**src/rtl/mips_bus_pkg.sv**
```systemverilog
// Shared bus/fetch types and constants for the MIPS instruction path.
// Fault codes, the full-word byte enable and the boot PC live here.
package mips_bus_pkg;

  typedef enum logic [1:0] {
    IDLE,
    READ,
    HOLD,
    FAULT
  } fetch_state_t;

  localparam logic [1:0] FAULT_NONE     = 2'b00;
  localparam logic [1:0] FAULT_MISALIGN = 2'b01;
  localparam logic [1:0] FAULT_TIMEOUT  = 2'b10;

  localparam logic [3:0] BE_WORD = 4'b1111;

  localparam logic [31:0] RESET_VECTOR = 32'hBFC00000;

endpackage

```
**src/rtl/byte_swap32.sv**
```systemverilog
// Combinational byte-lane reverser.
// Converts a little-endian bus word into MIPS big-endian word order.
module byte_swap32 (
  input  logic [31:0] d,
  output logic [31:0] q
);

  assign q = {d[7:0], d[15:8], d[23:16], d[31:24]};

endmodule

```
**src/rtl/ir_fetch.sv**
```systemverilog
// Instruction fetch: issues one Avalon read per request and holds the
// captured word in the IR until it is consumed, flushed or replaced.
module ir_fetch
  import mips_bus_pkg::*;
#(
  parameter bit          BYTE_SWAP = 1'b1,
  parameter int unsigned MAX_WAIT  = 0,
  parameter int unsigned WAIT_W    = 8
) (
  input  logic        clk,
  input  logic        reset,
  input  logic        fetch_req,
  input  logic [31:0] fetch_pc,
  input  logic        flush,
  input  logic        instr_ack,
  output logic [31:0] address,
  output logic        read,
  output logic [3:0]  byteenable,
  input  logic        waitrequest,
  input  logic [31:0] readdata,
  output logic [31:0] instr_word,
  output logic        instr_valid,
  output logic        fetch_busy,
  output logic        fetch_fault,
  output logic [1:0]  fault_code
);

  fetch_state_t st, st_n;

  logic [31:0]       addr_n;
  logic [31:0]       word_n;
  logic [31:0]       cap;
  logic              read_n;
  logic              valid_n;
  logic              busy_n;
  logic [3:0]        be_n;
  logic [1:0]        code_n;
  logic [WAIT_W-1:0] cnt, cnt_n;
  logic              timeout;

  generate
    if (BYTE_SWAP) begin : g_swap
      byte_swap32 u_swap (
        .d (readdata),
        .q (cap)
      );
    end else begin : g_noswap
      assign cap = readdata;
    end
  endgenerate

  assign timeout = (MAX_WAIT != 0) &&
                   (cnt == WAIT_W'(MAX_WAIT));

  assign fetch_fault = (st == FAULT);

  always_comb begin
    st_n    = st;
    addr_n  = address;
    read_n  = read;
    be_n    = byteenable;
    busy_n  = fetch_busy;
    word_n  = instr_word;
    valid_n = instr_valid;
    code_n  = fault_code;
    cnt_n   = cnt;
    unique case (st)
      IDLE, HOLD: begin
        if (flush) begin
          valid_n = 1'b0;
          st_n    = IDLE;
        end else if (fetch_req) begin
          // a new request also retires any word still held
          valid_n = 1'b0;
          if (fetch_pc[1:0] == 2'b00) begin
            st_n   = READ;
            addr_n = fetch_pc;
            read_n = 1'b1;
            be_n   = BE_WORD;
            busy_n = 1'b1;
            cnt_n  = '0;
          end else begin
            st_n   = FAULT;
            code_n = FAULT_MISALIGN;
          end
        end else if (instr_ack) begin
          valid_n = 1'b0;
          st_n    = IDLE;
        end
      end
      READ: begin
        if (flush || !waitrequest || timeout) begin
          read_n = 1'b0;
          be_n   = '0;
          busy_n = 1'b0;
        end
        if (flush) begin
          st_n = IDLE;
        end else if (!waitrequest) begin
          word_n  = cap;
          valid_n = 1'b1;
          st_n    = HOLD;
        end else if (timeout) begin
          st_n   = FAULT;
          code_n = FAULT_TIMEOUT;
        end else begin
          cnt_n = cnt + WAIT_W'(1);
        end
      end
      default: begin
      end
    endcase
  end

  always_ff @(posedge clk) begin
    if (reset) begin
      st          <= IDLE;
      address     <= '0;
      read        <= 1'b0;
      byteenable  <= '0;
      fetch_busy  <= 1'b0;
      instr_word  <= '0;
      instr_valid <= 1'b0;
      fault_code  <= FAULT_NONE;
      cnt         <= '0;
    end else begin
      st          <= st_n;
      address     <= addr_n;
      read        <= read_n;
      byteenable  <= be_n;
      fetch_busy  <= busy_n;
      instr_word  <= word_n;
      instr_valid <= valid_n;
      fault_code  <= code_n;
      cnt         <= cnt_n;
    end
  end

endmodule

```
**config.mk**
```make
export PLATFORM = ihp-sg13g2
export DESIGN_NAME = ir_fetch
export DESIGN_NICKNAME = d
export VERILOG_FILES = /design/src/rtl/mips_bus_pkg.sv /design/src/rtl/byte_swap32.sv /design/src/rtl/ir_fetch.sv
export SDC_FILE = /design/constraint.sdc
export NUM_CORES = 1
export LEC_CHECK = 0
export ABC_AREA = 0
export BUFFER_PORTS_ARGS = -buffer_cell sg13g2_buf_2
export CORE_ASPECT_RATIO = 1.1
export CORE_UTILIZATION = 35
export DETAILED_ROUTE_END_ITERATION = 7
export SLEW_MARGIN = 5
export SYNTH_ARGS = -nofsm -noshare
export SYNTH_HDL_FRONTEND = slang
export SYNTH_SLANG_ARGS = --single-unit
export TNS_END_PERCENT = 50
```
**constraint.sdc**
```tcl
create_clock -name clk -period 1 [get_ports clk]
set_input_delay 0.1 -clock clk [delete_from_list [all_inputs] [get_ports clk]]
set_output_delay 0.1 -clock clk [all_outputs]
set_load 0.01 [all_outputs]
```
==> results of run 1 <==
critical path: cells and delay by family (launching register included):
kind	cells	cell delay, ps
AOI/OAI and AO/OA	1	60
DFF	1	190
buffers and inverters	3	280
and+or+nand+nor	3	310
layout make-up:
type	instances	area share [%]
sequential	69	38.3
timing repair buffer	249	30.6
multi-input combinational	213	20.2
tie	70	5.75
clock buffer	17	4.43
clock inverter	11	0.677
inverter	1	0.0616
metal layers:
metal	share of wire, %	routed length, µm
Metal2	59	7950
Metal3	40	5340
Metal4	1.7	228
Metal5	0	0
kinds of logic (layout without fill, tap and decap cells):
kind of cell | Yosys count | in the layout | share of synthesized area, %
AO/OA/AOI/OAI | 70 | 70 | 11.8
AND/OR/NAND/NOR | 143 | 143 | 21.2
flip-flops | 69 | 69 | 62.9
buffers and inverters | 29 | 278 | 3.88
other | 2 | 70 | 0.270
power groups by stage:
| stage | sequential, mW | combinational, mW | clock (mW) |
|---|---|---|---|
| 3_5_place_dp | 3.86 | 0.319 | 0 |
| 6_report | 3.82 | 0.483 | 2.01 |
| 5_1_grt | 3.82 | 0.525 | 2.19 |
| 2_1_floorplan | 3.87 | 0.129 | 0 |
| 3_3_place_gp | 3.86 | 0.316 | 0 |
| 4_1_cts | 3.82 | 0.472 | 2.09 |
sequential cells by signal (all words and copies together), names as in the netlist:
| register | count |
|---|---|
| instr_valid | 1 |
| instr_word | 32 |
| fault_code | 1 |
| address | 32 |
| byteenable | 1 |
| st | 2 |
per-stage QoR:
stage	util (%)	std cells
floorplan	-	381
global placement	48.3	536
detailed placement	48.3	536
CTS	58.1	627
global route	58.5	630
finish	58.5	630
cells in the final DEF, fill, tap and decap left out:
| cell type | synthesis | routed |
|---|---|---|
| a21oi_1 | 66 | 66 |
| and2_1 | 3 | 3 |
| buf_1 | 28 | 26 |
| buf_2 | 0 | 157 |
| buf_4 | 0 | 2 |
| buf_8 | 0 | 18 |
| dfrbpq_1 | 69 | 67 |
| dfrbpq_2 | 0 | 2 |
| dlygate4sd3_1 | 0 | 63 |
| inv_1 | 1 | 12 |
| nand2_1 | 94 | 93 |
| nand2_2 | 0 | 1 |
| nand2b_1 | 32 | 31 |
| nand2b_2 | 0 | 1 |
| nor2_1 | 6 | 6 |
| nor2b_1 | 1 | 1 |
| nor3_1 | 4 | 4 |
| nor3_2 | 1 | 1 |
| nor4_2 | 1 | 1 |
| o21ai_1 | 4 | 4 |
| or3_2 | 0 | 1 |
| tiehi | 1 | 69 |
| tielo | 1 | 1 |
worst paths after layout:
kind / to / depth (start not counted)
max reg2reg: instr_word[1]$_SDFFE_PP0P_ / 7
max: instr_word[1]$_SDFFE_PP0P_ / 7
min reg2reg: address[0]$_SDFFE_PP0P_ / 1
min: st[1]$_SDFFE_PP0P_ / 4
what timing repair did:
action / 4_1_cts / 5_1_grt
gates cloned: 0 / 0
endpoints found under the hold margin: 63 / 0
hold buffers: 63 / 0
setup buffers: 0 / 4
pin swaps: 0 / 2
setup endpoints to repair: 3 / 53
resized for setup: 1 / 9
==> flow_summary_export.csv, run 1 <==
group,metric,value,unit
yosys,yosysSeqAreaShare,62.9,%
clock_network,numCtsBuffers,17,
worst_setup_path,worstPathArrival,1160,ps
sta,drv_slew,0,
clock_network,clkTransAtPathRegs,30,ps
sta,setup_ws,48.9,ps
clock_network,cts_tree,"built",
pwr,p_seq_share,60.6,%
place,numPortBuffers,142,
worst_setup_path,r2r-start,"st[1]$_SDFFE_PP0P_",
run_status,violations,"fanout limit",
floorplanning,rows,34,
sta,rsz0062_at_grt,"true",
clock_network,ctsLongestPathBuffers,2,
sta,whs,47.7,ps
clock_network,worstSkewPairLatency,330,ps
worst_setup_path,cp-startpoint,"st[1]$_SDFFE_PP0P_",
final_layout,fin_area,8840,µm²
yosys,synth_top_cell_area_share,62.9,%
place,gp_congestion,0.547,
sta,fin_crit,951,ps
pwr,p_total,6.32,mW
pwr,pwr-share-clk,31.8,%
run_status,status,"finished with violations",
floorplanning,n_tap_cell,0,
worst_setup_path,crit_type,"flip-flop to flip-flop",
yosys,netlist_area,5380,µm²
floorplanning,die_y,165,µm
pwr,swShare,15.6,%
yosys,ys_types,16,
final_layout,num-fill-cells,834,
worst_setup_path,critPathMaxFanout,8,
yosys,ys_seq_elements,69,
routing,drc_errors,0,
yosys,synthCells,313,
clock_network,cts.sinks,69,
floorplanning,design.die.area,25300,µm²
sta,setup_viol,0,
worst_setup_path,rrSetupSlack,50,ps
routing,vias,2924,
sta,fin_crit_sh,95.1,%
pwr,switchingPower,0.983,mW
final_layout,nNetsFinal,691,
grt,grt_pass1_vias,2951,
grt,grt_max_degree,17,
routing,drtIter0Drc,93,
grt,gr-usage-metal4,0,%
final_layout,multi_input_area,1790,µm²
place,post_dp_cell_area,7300,µm²
grt,grt_usage,7.12,%
pwr,p_leak,450,nW
sta,fin_setup_tns,0,ps
grt,metal3_usage,9.86,%
grt,antenna_found_initial,0,
sta,tightestPinTransition,191,ps
routing,avgRoutedWirePerCell,21.4,µm
worst_setup_path,path_cells,"nand2b_2 -> nor3_2 -> buf_2 -> buf_8 -> buf_2 -> nand2_1 -> a21oi_1",
run,timing.max_cap.violations,0,
place,pre_cts_ws,-23.6,ps
yosys,synth.avg_cell_area,17.2,µm²
pwr,power_density,715,nW/µm²
grt,metal2_usage,20.1,%
sta,relSlewSlack,92.4,%
sta,hold_viol,0,
yosys,synth.area.top_cells,"dfrbpq_1 (63%), nand2_1 (13%), a21oi_1 (11%), nand2b_1 (5.4%), buf_1 (3.8%)",
pwr,ir_drop,6860,µV
yosys,synth_most_common_cell,"nand2_1",
min_path,hp-start,"instr_ack",
final_layout,diodes,0,
floorplanning,fp.dieW,153,µm
place,dp_hpwl,10000,µm
grt,top_usage_layer,"Metal2",
final_layout,area_delta_synth_final,64.3,%
sta,fmax,1050,MHz
routing,detail_route.first_pass.iterations,4,
floorplanning,ios,144,
clock_network,cts-root-buf,"buf_4",
yosys,yosys.area.top_type,"dfrbpq_1",
floorplanning,start_util,35.6,%
final_layout,seq_area,3380,µm²
floorplanning,core_area,15100,µm²
worst_setup_path,crit_slowest_cell,"dfrbpq_2",
routing,postRouteAntennaNets,0,
grt,grt_overflow,0,
final_layout,drive_gt1_share,29.2,%
yosys,ys_warn_count,1,
yosys,synth_top_cells_by_count,"nand2_1 (94), dfrbpq_1 (69), a21oi_1 (66)",
sta,drv_fanout,1,
pwr,p_int,5.33,mW
yosys,dominantRegCellSynth,"dfrbpq_1",
pwr,p_comb_share,7.6,%
min_path,min_path_type,"primary input to flip-flop",
clock_network,htreeDepth,4,
worst_setup_path,startpoint_type,"flip-flop",
routing,avgViaCountPerCell,4.64,
worst_setup_path,critPathRequiredTime,1210,ps
worst_setup_path,crit_path_end_kind,"flip-flop",
grt,grt_pass1_wl,19600,µm
worst_setup_path,cpMostUsedCell,"buf_2",
routing,routed_wl,13500,µm
sta,fin_skew,3.78,ps
worst_setup_path,max_stage_delay,190,ps
Note: power is estimated with default switching activity, not from simulation.
==> run 2: changes to the inputs <==
--- a/config.mk
+++ b/config.mk
@@ -10,6 +10,7 @@
 export CORE_ASPECT_RATIO = 1.1
 export CORE_UTILIZATION = 35
 export DETAILED_ROUTE_END_ITERATION = 7
+export PLACE_DENSITY = 0.64
 export SLEW_MARGIN = 5
 export SYNTH_ARGS = -nofsm -noshare
 export SYNTH_HDL_FRONTEND = slang
==> flow_summary_export.csv, run 2 (synthesis gave the netlist of run 1 again) <==
group,metric,value,unit
final_layout,final_cell_mix,"buf_2 (153), nand2_1 (90), tiehi (69)",
worst_setup_path,worst_r2r_path_depth,7,
sta,drv_fanout,1,
floorplanning,die_y,165,µm
worst_setup_path,crit_path_end_kind,"flip-flop",
pwr,p_total,6.36,mW
routing,drtIter0Drc,108,
place,numPortBuffers,142,
clock_network,worstSkewPairLatency,330,ps
routing,avgViaCountPerCell,4.72,
clock_network,clkTransAtPathRegs,30,ps
worst_setup_path,rrSetupSlack,20,ps
run_status,violations,"fanout limit",
routing,avgRoutedWirePerCell,21.5,µm
grt,antenna_found_initial,0,
worst_setup_path,crit_type,"flip-flop to flip-flop",
pwr,p_int,5.35,mW
routing,routed_wl,13700,µm
worst_setup_path,cp-startpoint,"st[1]$_SDFFE_PP0P_",
final_layout,nNetsFinal,698,
place,post_dp_cell_area,7410,µm²
sta,fin_crit_sh,97.7,%
clock_network,cts.sinks,69,
sta,drv_slew,0,
routing,postRouteAntennaNets,0,
clock_network,ctsLongestPathBuffers,2,
clock_network,htreeDepth,4,
floorplanning,core_area,15100,µm²
floorplanning,ios,144,
worst_setup_path,critPathMaxFanout,6,
pwr,p_seq_share,60.2,%
final_layout,fin_area,9120,µm²
worst_setup_path,rr_endpoint,"instr_word[6]$_SDFFE_PP0P_",
sta,rsz0062_at_grt,"true",
clock_network,numCtsBuffers,17,
sta,fin_skew,2.14,ps
worst_setup_path,r2r-start,"st[1]$_SDFFE_PP0P_",
clock_network,cts-root-buf,"buf_4",
final_layout,top_regs,"address: 32 flops, instr_word: 32 flops, st: 2 flops",
floorplanning,rows,34,
grt,grt_overflow,0,
worst_setup_path,critPathRequiredTime,1200,ps
sta,setup_viol,0,
grt,grt_max_degree,17,
pwr,p_comb_share,8.0,%
grt,grt_usage,7.51,%
final_layout,area_delta_synth_final,69.5,%
sta,hold_viol,0,
sta,fin_crit,977,ps
min_path,min_path_type,"primary input to flip-flop",
pwr,swShare,15.8,%
final_layout,diodes,0,
sta,relSlewSlack,91.5,%
pwr,p_leak,443,nW
final_layout,drive_gt1_share,32.3,%
clock_network,cts_tree,"built",
routing,drc_errors,0,
run_status,status,"finished with violations",
grt,grt_pass1_vias,3131,
floorplanning,n_tap_cell,0,
worst_setup_path,worstPathArrival,1180,ps
sta,fmax,1020,MHz
grt,grt_pass1_wl,21100,µm
run,timing.max_cap.violations,0,
place,gp_congestion,0.560,
place,dp_hpwl,10100,µm
final_layout,layout_commonest_cell,"buf_2",
routing,vias,3004,
sta,tightestPinTransition,213,ps
pwr,switchingPower,1.00,mW
floorplanning,design.die.area,25300,µm²
pwr,pwr-share-clk,31.8,%
routing,detail_route.first_pass.iterations,4,
worst_setup_path,startpoint_type,"flip-flop",
floorplanning,start_util,35.6,%
floorplanning,fp.dieW,153,µm
pwr,ir_drop,16400,µV
worst_setup_path,crit_path_end,"instr_word[6]$_SDFFE_PP0P_",
pwr,power_density,697,nW/µm²
[run 2: through the flow]
stage               util (%)  cells  hold WS (ps)  setup slack, ps  TNS (ps)
floorplan                  -    381           206            -23.3      -662
global placement        49.1    539           265             -114     -2870
detailed placement      49.1    539           268             -129     -2930
CTS                     59.1    631          40.2             14.9         0
global route            60.3    637          41.8            -18.2     -93.6
finish                  60.3    637          60.1             23.5         0
[run 2: worst min path at each step]
stage / from / to / slack, ps / cells past startpoint
2_1_floorplan: fetch_pc[10] / address[10]$_SDFFE_PP0P_ / 210 / 2
3_3_place_gp: address[0]$_SDFFE_PP0P_ / address[0]$_SDFFE_PP0P_ / 260 / 1
3_5_place_dp: address[0]$_SDFFE_PP0P_ / address[0]$_SDFFE_PP0P_ / 270 / 1
4_1_cts: instr_ack / st[1]$_SDFFE_PP0P_ / 40 / 4
5_1_grt: instr_ack / st[1]$_SDFFE_PP0P_ / 40 / 4
6_report: instr_ack / st[1]$_SDFFE_PP0P_ / 60 / 4
[run 2: layer usage]
layer	wire, µm	global-route usage [%]	part of all wire [%]	vias up
Metal1	-	-	-	1631
Metal4	33	0	0.24	0
Metal5	0	0	0	-
Metal2	8010	20.4	58	1365
Metal3	5670	10.9	41	8
[run 2: power groups by stage]
stage               combinational [mW]  clock (mW)  sequential (mW)
global placement                 0.327           0             3.86
floorplan                        0.129           0             3.87
global route                     0.557        2.22             3.83
finish                           0.511        2.02             3.83
CTS                              0.484        2.09             3.82
detailed placement               0.330           0             3.86
[run 2: worst max-delay path, stage by stage, from the launching register on]
cell,delay [ps]
dfrbpq_2,190
nand2b_2,130
nor3_2,150
buf_8,120
buf_2,80
buf_8,70
nand2_1,50
a21oi_1,70
[run 2: layout make-up]
class                           instances  area, µm²
Clock inverter                         11       59.9
Clock buffer                           17        392
Sequential cell                        69       3380
Fill cell                             805       6000
Tie cell                               70        508
Multi-Input combinational cell        213       1840
Inverter                                1       5.44
Timing Repair Buffer                  256       2930
[run 2: repair_timing]
item,4_1_cts,5_1_grt
hold endpoints to repair,62,0
gates resized for setup,4,28
gates cloned,0,0
endpoints found under the setup margin,35,42
pin swaps,1,3
hold buffers,63,0
setup buffers,1,7
==> run 3: changes to the inputs <==
--- a/config.mk
+++ b/config.mk
@@ -10,7 +10,9 @@
 export CORE_ASPECT_RATIO = 1.1
 export CORE_UTILIZATION = 35
 export DETAILED_ROUTE_END_ITERATION = 7
+export MAX_ROUTING_LAYER = Metal4
 export PLACE_DENSITY = 0.64
+export SETUP_SLACK_MARGIN = 0.3
 export SLEW_MARGIN = 5
 export SYNTH_ARGS = -nofsm -noshare
 export SYNTH_HDL_FRONTEND = slang
==> flow_summary_export.csv, run 3 (synthesis gave the netlist of run 1 again) <==
group,metric,value,unit
sta,relSlewSlack,91.9,%
clock_network,ctsLongestPathBuffers,2,
floorplanning,fp.dieW,153,µm
routing,metal2Wirelength,9250,µm
pwr,ir_drop,10600,µV
pwr,p_comb_share,9.4,%
final_layout,diodes,0,
sta,whs,68.4,ps
sta,fin_setup_tns,0,ps
grt,antenna_found_initial,0,
grt,grt_overflow,0,
place,dp_hpwl,10600,µm
final_layout,drive_gt1_share,46.8,%
clock_network,clkTransAtPathRegs,30,ps
routing,routed_wl,15200,µm
clock_network,htreeDepth,4,
worst_setup_path,critPathRequiredTime,1210,ps
sta,fmax,1050,MHz
worst_setup_path,max_stage_delay,200,ps
min_path,min_path_type,"primary input to flip-flop",
final_layout,top_regs,"address: 32 flops, instr_word: 32 flops, st: 2 flops",
sta,setup_viol,0,
worst_setup_path,path_cells,"nor4_2 -> buf_8 -> buf_16 -> buf_8 -> nand2b_1 -> a21oi_2",
clock_network,cts.sinks,69,
grt,grt_pass1_vias,3333,
pwr,pwr-share-clk,31.4,%
worst_setup_path,crit_type,"flip-flop to flip-flop",
pwr,p_leak,413,nW
clock_network,cts_tree,"built",
pwr,switchingPower,1.07,mW
floorplanning,core_area,15100,µm²
floorplanning,rows,34,
routing,metal3_length,5680,µm
min_path,min_path_cells,4,
run_status,status,"finished with violations",
clock_network,worstSkewPairLatency,330,ps
floorplanning,n_tap_cell,0,
final_layout,final_cell_mix,"buf_2 (148), tiehi (69), dfrbpq_1 (66)",
pwr,p_total,6.47,mW
routing,postRouteAntennaNets,0,
grt,grt_usage,11.2,%
worst_setup_path,crit_slowest_cell,"dfrbpq_2",
worst_setup_path,crit_path_end_kind,"flip-flop",
sta,fin_crit,952,ps
routing,metal4_length,276,µm
routing,detail_route.first_pass.iterations,6,
clock_network,cts-root-buf,"buf_4",
floorplanning,design.die.area,25300,µm²
place,gp_congestion,0.689,
sta,fin_crit_sh,95.2,%
routing,avgRoutedWirePerCell,23.6,µm
pwr,p_int,5.40,mW
floorplanning,die_y,165,µm
routing,drtIter0Drc,109,
sta,fin_skew,3.85,ps
pwr,swShare,16.5,%
pwr,p_seq_share,59.2,%
final_layout,area_delta_synth_final,85.7,%
clock_network,numCtsBuffers,17,
sta,rsz0062_at_grt,"true",
floorplanning,start_util,35.6,%
sta,drv_slew,0,
place,numPortBuffers,142,
final_layout,layout_commonest_cell,"buf_2",
grt,grt_max_degree,17,
run,timing.max_cap.violations,0,
floorplanning,ios,144,
worst_setup_path,critPathMaxFanout,8,
final_layout,utilization,66.1,%
worst_setup_path,startpoint_type,"flip-flop",
grt,grt_pass1_wl,22400,µm
sta,drv_fanout,1,
run_status,violations,"fanout limit",
sta,tightestPinTransition,203,ps
routing,avgViaCountPerCell,4.76,
worst_setup_path,cpMostUsedCell,"buf_8",
place,dp_cells,537,
routing,drc_errors,0,
routing,vias,3061,
sta,hold_viol,0,
final_layout,stdcell_count,643,
final_layout,nNetsFinal,704,
worst_setup_path,worstPathArrival,1160,ps
worst_setup_path,worst_r2r_path_depth,6,
pwr,power_density,648,nW/µm²
## run 3: worst paths after layout
path / to / from / slack (ps)
worst max-delay path: address[24]$_SDFFE_PP0P_ / st[0]$_SDFFE_PP0P_ / 50
worst min-delay path: st[1]$_SDFFE_PP0P_ / instr_ack / 70
worst max register to register: address[24]$_SDFFE_PP0P_ / st[0]$_SDFFE_PP0P_ / 50
worst min register to register: address[1]$_SDFFE_PP0P_ / address[1]$_SDFFE_PP0P_ / 280
## run 3: metrics by stage
stage	cell area [µm²]	worst slack [ps]
floorplan	5960	120
global placement	7430	50.3
detailed placement	7430	9.86
CTS	9510	66.0
global route	9990	8.41
finish	9990	47.8
## run 3: power by group through the flow
| stage | clock (mW) | combinational, mW | sequential, mW |
|---|---|---|---|
| after floorplan | 0 | 0.142 | 3.87 |
| after global placement | 0 | 0.328 | 3.86 |
| after detailed placement | 0 | 0.332 | 3.86 |
| after CTS | 2.08 | 0.548 | 3.82 |
| after global routing | 2.20 | 0.652 | 3.83 |
| final | 2.03 | 0.607 | 3.83 |
## run 3: critical path, delay by kind of cell, from the launching register on
| kind | cells | cell delay [ps] |
|---|---|---|
| DFF | 1 | 200 |
| and+or+nand+nor | 2 | 260 |
| buffers and inverters | 3 | 310 |
| AOI/OAI and AO/OA | 1 | 70 |
## run 3: timing repair
| action | in CTS | in global routing |
|---|---|---|
| resized for setup | 80 | 72 |
| endpoints found under the hold margin | 62 | 1 |
| setup buffers | 12 | 3 |
| setup endpoints to repair | 141 | 141 |
| pin swaps | 44 | 35 |
| hold buffers | 62 | 1 |
## run 3: area by class of cell
class	count	area [µm²]
inverters	1	5.44
fillers	725	5130
clock inverters	11	59.9
tie cells	70	508
multi-input cells	213	2240
clock buffers	17	392
flip-flops and latches	69	3390
repair buffers	262	3400
## run 3: per-layer routing
layer / up-vias / part of all wire, % / GRT usage (%)
Metal5: - / 0 / -
Metal4: 0 / 1.8 / 0
Metal2: 1373 / 61 / 22.6
Metal1: 1645 / - / -
Metal3: 43 / 37 / 11.0
